==> src/rtl/ram_sp_clr.sv <==
// Single-port RAM with a registered read port and a one-word-per-cycle clear sweep.
// The sweep runs after reset and on each clr request; accesses are ignored while it runs.
module ram_sp_clr #(
   parameter int DEPTH    = 32,
   parameter int WIDTH    = 8,
   parameter int RDW_MODE = 0,
   parameter int ADDR_W   = $clog2(DEPTH)
) (
   input  logic              clk,
   input  logic              reset_n,
   input  logic [ADDR_W-1:0] addr,
   input  logic [WIDTH-1:0]  din,
   input  logic              wren,
   input  logic              clr,
   output logic [WIDTH-1:0]  dout,
   output logic              valid,
   output logic              busy
);

   typedef enum logic {IDLE = 1'b0, CLEAR = 1'b1} state_t;

   localparam logic [ADDR_W-1:0] LAST_PTR = ADDR_W'(DEPTH - 1);
   localparam logic [ADDR_W:0]   DEPTH_W  = (ADDR_W + 1)'(DEPTH);

   state_t            state_q, state_d;
   logic [ADDR_W-1:0] ptr_q, ptr_d;
   logic              busy_q, busy_d;
   logic              valid_q, valid_d;
   logic [WIDTH-1:0]  dout_q, dout_d;

   logic [WIDTH-1:0]  mem [DEPTH];
   logic              in_range;
   logic [WIDTH-1:0]  rd_word;
   logic              mem_we;
   logic [ADDR_W-1:0] mem_waddr;
   logic [WIDTH-1:0]  mem_wdata;

   // Addresses past the last word are legal on the port but never touch the array.
   assign in_range = ({1'b0, addr} < DEPTH_W);
   assign rd_word  = in_range ? mem[addr] : '0;

   always_comb begin
      state_d   = state_q;
      ptr_d     = ptr_q;
      busy_d    = busy_q;
      valid_d   = 1'b0;
      dout_d    = dout_q;
      mem_we    = 1'b0;
      mem_waddr = ptr_q;
      mem_wdata = '0;
      case (state_q)
         CLEAR: begin
            mem_we = 1'b1;
            dout_d = '0;
            if (ptr_q == LAST_PTR) begin
               state_d = IDLE;
               busy_d  = 1'b0;
            end else begin
               ptr_d = ptr_q + ADDR_W'(1);
            end
         end
         IDLE: begin
            if (clr) begin
               state_d = CLEAR;
               ptr_d   = '0;
               busy_d  = 1'b1;
               dout_d  = '0;
            end else begin
               valid_d = 1'b1;
               if (wren) begin
                  mem_we    = in_range;
                  mem_waddr = addr;
                  mem_wdata = din;
                  // Read-first returns the word as it was before this write lands.
                  if (!in_range)         dout_d = '0;
                  else if (RDW_MODE == 0) dout_d = din;
                  else                    dout_d = rd_word;
               end else begin
                  dout_d = rd_word;
               end
            end
         end
      endcase
   end

   always_ff @(posedge clk or negedge reset_n) begin
      if (!reset_n) begin
         state_q <= CLEAR;
         ptr_q   <= '0;
         busy_q  <= 1'b1;
         valid_q <= 1'b0;
         dout_q  <= '0;
      end else begin
         state_q <= state_d;
         ptr_q   <= ptr_d;
         busy_q  <= busy_d;
         valid_q <= valid_d;
         dout_q  <= dout_d;
      end
   end

   // Array has no reset so it maps onto block RAM; the sweep provides the zeroing.
   always_ff @(posedge clk) begin
      if (mem_we) mem[mem_waddr] <= mem_wdata;
   end

   assign dout  = dout_q;
   assign valid = valid_q;
   assign busy  = busy_q;

endmodule

==> config.mk <==
export PLATFORM = asap7
export DESIGN_NAME = ram_sp_clr
export DESIGN_NICKNAME = d
export VERILOG_FILES = /design/src/rtl/ram_sp_clr.sv
export SDC_FILE = /design/constraint.sdc
export NUM_CORES = 1
export LEC_CHECK = 0
export BUFFER_PORTS_ARGS = -buffer_cell BUFx2_ASAP7_75t_R
export CAP_MARGIN = 15
export CELL_PAD_IN_SITES_DETAIL_PLACEMENT = 0
export CELL_PAD_IN_SITES_GLOBAL_PLACEMENT = 2
export CORE_UTILIZATION = 40
export CORNER = BC
export CTS_CLUSTER_SIZE = 24
export DETAILED_ROUTE_END_ITERATION = 8
export GPL_TIMING_DRIVEN = 0
export PLACE_DENSITY = 0.77
export SLEW_MARGIN = 25
export SYNTH_ARGS = -nofsm -noshare
export SYNTH_HDL_FRONTEND = slang
export SYNTH_SLANG_ARGS = --single-unit
==> constraint.sdc <==
# times in ps, capacitances in fF
create_clock -name clk -period 307 [get_ports clk]
set_clock_uncertainty 5 [all_clocks]
set_input_delay 46.05 -clock clk [delete_from_list [all_inputs] [get_ports clk]]
set_output_delay 46.05 -clock clk [all_outputs]
set_load 0.5 [all_outputs]
Yosys cells after proc, flatten, opt, wreduce, memory -nomap -nowiden
Memory sizes are Yosys's and may differ from the RTL's.
Index checks and enable logic that the tools add are counted.

word-level totals
  memory bits (writable) = 256
  output and inout port bits = 10
  memories = 1
  register bits = 16

cells by class
  $add $sub $neg = 1
  eq/ne operators = 4
  bitwise operators = 1
  mux-type cells = 25
  reduce and logical (&&, ||, !) cells = 2

memories
  name  depth  bits a word  rd ports  clocked after Yosys merged registers in  write ports  line  RTL
  mem   32     8            1         0                                        1            31    logic [WIDTH-1:0] mem [DEPTH];

operator list
  cell                                                    number
  two-way mux 8 bit                                       5
  two-way mux 5 bit                                       5
  case mux 8 bit (2 select lines)                         1
  two-way mux 1 bit                                       10
  case mux 5 bit (2 select lines)                         1
  case mux 1 bit (2 select lines)                         3
  adder 5 x 1 -> 5 bit (second input constant)            1
  == test 5 bit (second input constant)                   1
  inequality test 2 bit (second input constant)           2
  AND reduction 2 bit                                     2
  inequality test 2 x 1 -> 1 bit (second input constant)  1
  NOT 1 bit                                               1

Logic depth before layout (Yosys ltp)
  word-level depth = 5
  mapped depth = 10
  gate-level depth less buffers = 6

Worst setup path after synthesis
OpenSTA, ideal clock, no wires.

  kind = input-to-reg
  start point = input port clr
  end point = memory mem[14][5]
  setup slack = 62.1 ps
  stages = 10
  library setup time = 15.1 ps
  data arrival time = 224.8 ps
  required time = 286.9 ps
  cell sequence = BUFx4f > INVx4 > AND3x2 > BUFx4f > OA21x2 > OR5x1 > BUFx3 > BUFx4f > NAND2x1 > OA21x2

between the ends
  word-level cells in the longest chain between the ends = 4

ends and longest elaborated chain
  item                                     line  RTL
  start: declaration                       14    input logic clr,
  two-way mux 1 bit                        63    if (clr) begin
  case mux 1 bit (2 select lines)          51    case (state_q)
  two-way mux 1 bit                        104   if (mem_we) mem[mem_waddr] <= mem_wdata;
  two-way mux 1 bit (not written as such)  104
  end: declaration                         31

Parallel ways exist; a longest one is shown, timed or not.

Worst setup path in the final report
  start point = register state_q
  end point = memory mem[24][5]

between the ends
  word-level cells in the longest chain between the ends = 4

ends and longest elaborated chain
  item                                     line  RTL
  start: declaration                       25    state_t state_q, state_d;
  start signal: assignment                 94    state_q <= state_d;
  NOT 1 bit                                n/a
  case mux 1 bit (2 select lines)          51
  two-way mux 1 bit                        104
  two-way mux 1 bit (not written as such)  104

Parallel ways exist; a longest one is shown, timed or not.

==> out/metrics.csv <==
metric,value,unit
setup_tns,0,ps
ir_drop,12.71,mV
grt_usage,11.15,%
rows,81,
fp.dieW,23.96,um
design_area,206.9,sq um
grt_pass1_wl,7.659,mm
yosys.area.top_type,DFFHQNx1,
wl_per_cell,3.210,um
netlist_instances,1478,
maxSlewHeadroom,77.78,%
drv_cap,0,
htree_num_levels,1,
power.density,32000,mW/mm^2
hp-class,input port to flop,
worst_pin_slew,71.10,ps
cts_max_path_buffers,3,
viasPerCell,7.957,
syn_area,192.9,sq um
drc,0,
core_region_area,479.5,sq um
nets,1556,
report.power.total,6.621,mW
grt_max_degree,26,
post-synth-top-count-cell,NAND2x1,
cpMostUsedCell,BUFx6f,
ys_types,39,
drive_gt1_share,33.25,%
hpwl,3.923,mm
yosys-top-cells-area,"DFFHQNx1 39%, NAND2x1 13%, OA21x2 8.7%",
instances_no_fill,1711,
cts_resized,0,
crit_type,flop to flop,
die_y,23.96,um
seq_area_frac_synth,41.85,%
grt_setup_unrepaired,false,
outcome,"complete, no violations",
die_area,573.9,sq um
synth.ff_latch_count,272,
synth_warnings,1,
cp-start-kind,flop,
synthArstFlopShare,5.882,%
clk_pin_slew,14,ps
yosys.area.top_type_share,38.71,%
drt_iter0_drc,269,
clock_latency,67,ps
finalWeightedCongestion,0.6139,
period_minus_slack,266.0,ps
min_period_over_period,86.63,%
cts_made_buffers,16,
placed_cell_area,199.8,sq um
cts_tree,done,
avgSynthCellArea,0.1305,sq um
crit_fanout,10,
placedCellCount,1677,
final-max-slew-violation-count,0,
synthTopCellsByCount,"297 x NAND2x1, 256 x DFFHQNx1, 164 x OA21x2",
ys.flop_type,DFFHQNx1,
antenna_left,0,
pin_count,27,
leakage,134.1,nW
setup_violations,0,
max_freq,3760,MHz
cp.arrival,318,ps
endpoint_kind,flop,
cp_cell_sequence,BUFx6f > INVx5 > OR4x1 > AO221x2 > OR4x1 > BUFx6f > BUFx6f > NAND2x1 > OA21x2,
cts-root-buf,BUFx8,
post-cts-setup-buffers,0,
areaGrowthSynthToFinish,7.295,%
start_util,40.22,%
drt_pass1_iterations,4,
routed_wl,5.492,mm
hold_viol_final,0,
antennaDiodeCount,0,
port_buffers,22,
critPathRequiredTime,359,ps
first_global_vias,11631,
grt-ovfl-total,0,
cpPeakStageDelay,44,ps
clkSinkCount,272,
vias,13615,
crit_slowest_cell,DFFASRHQNx1,
[power breakdown]
part	internal, mW	total (mW)	switching [mW]
combinational	1.42	2.49	1.07
clock	0.575	1.08	0.503
sequential	2.53	3.05	0.525
[kinds of logic (layout without fill, tap and decap cells)]
logic type	Yosys count	count (layout)	synth area share (%)
flip-flops	272	272	41.85
buffers and inverters	238	294	9.435
other	1	16	0.02268
AND/OR/NAND/NOR	531	531	24.65
AO/OA/AOI/OAI	436	436	24.03
[worst max-delay path: cells and delay by family (launching register included)]
family	cells	cell delay, ps
AND/OR/NAND/NOR	3	83
buffers and inverters	4	63
flip-flops	1	44
AO/OA/AOI/OAI	2	55
[layer usage]
layer | global-route usage (%) | wire length, um | vias to the layer above
M7 | 0 | 0 | -
M6 | 0 | 3 | 0
M5 | 2.112 | 132 | 2
M4 | 1.988 | 417 | 71
M3 | 22.96 | 2671 | 634
M2 | 27.04 | 2268 | 7852
M1 | - | - | 5056
[area by class of cell]
type                    count  area [sq um]
fillers                  2473         272.6
multi-input cells         967         93.90
flip-flops and latches    272         80.71
plain buffers             145         14.00
clock buffers              23         6.182
well taps                 162         4.724
inverters                  93         4.199
repair buffers             28         2.041
tie cells                  16        0.6998
clock inverters             5        0.4666
[flip-flops by register name (all words and copies together), names as in the netlist]
name / cells
dout: 8
mem: 256
ptr_q: 5
state_q: 1
busy: 1
valid: 1
[stage by stage]
| stage | setup slack, ps | util, % | hold WS, ps |
|---|---|---|---|
| final | 41.04 | 43.16 | 4.703 |
| after floorplan | 62.11 | - | 15.26 |
| after detailed placement | 20.17 | 41.68 | 29.74 |
| after global routing | 36.62 | 43.16 | 2.857 |
| after global placement | 19.52 | 41.68 | 29.55 |
| after CTS | 44.91 | 43.16 | 0.9057 |
[path summary, 6_finish.rpt]
| kind | slack [ps] | depth (start not counted) | endpoint | startpoint |
|---|---|---|---|---|
| max | 41 | 9 | mem[24][5] | state_q |
| min | 5 | 3 | dout[6] | din[6] |
| max reg2reg | 41 | 9 | mem[24][5] | state_q |
| min reg2reg | 30 | 1 | mem[9][7] | mem[9][7] |
| max in group asynchronous | 247 | 4 | state_q | reset_n |
| min in group asynchronous | 12 | 4 | ptr_q[4] | reset_n |
[cells in the final DEF, fill, tap and decap left out, drive strengths merged, types with 16 or more instances in the layout]
master	Yosys	final
OA21	164	164
BUF	145	196
NAND2	297	297
AND2	32	32
TIEHI	1	16
OR4	22	22
DFFASRHQN	16	16
OA211	88	88
AO21	119	119
INV	93	98
OAI21	18	18
OR3	29	29
DFFHQN	256	256
NOR2	98	98
[what timing repair did]
item                                    CTS  global route
hold buffers                              6             0
endpoints found under the hold margin    20             0
endpoints found under the setup margin    0             0
Note: power is estimated with default switching activity, not from simulation.
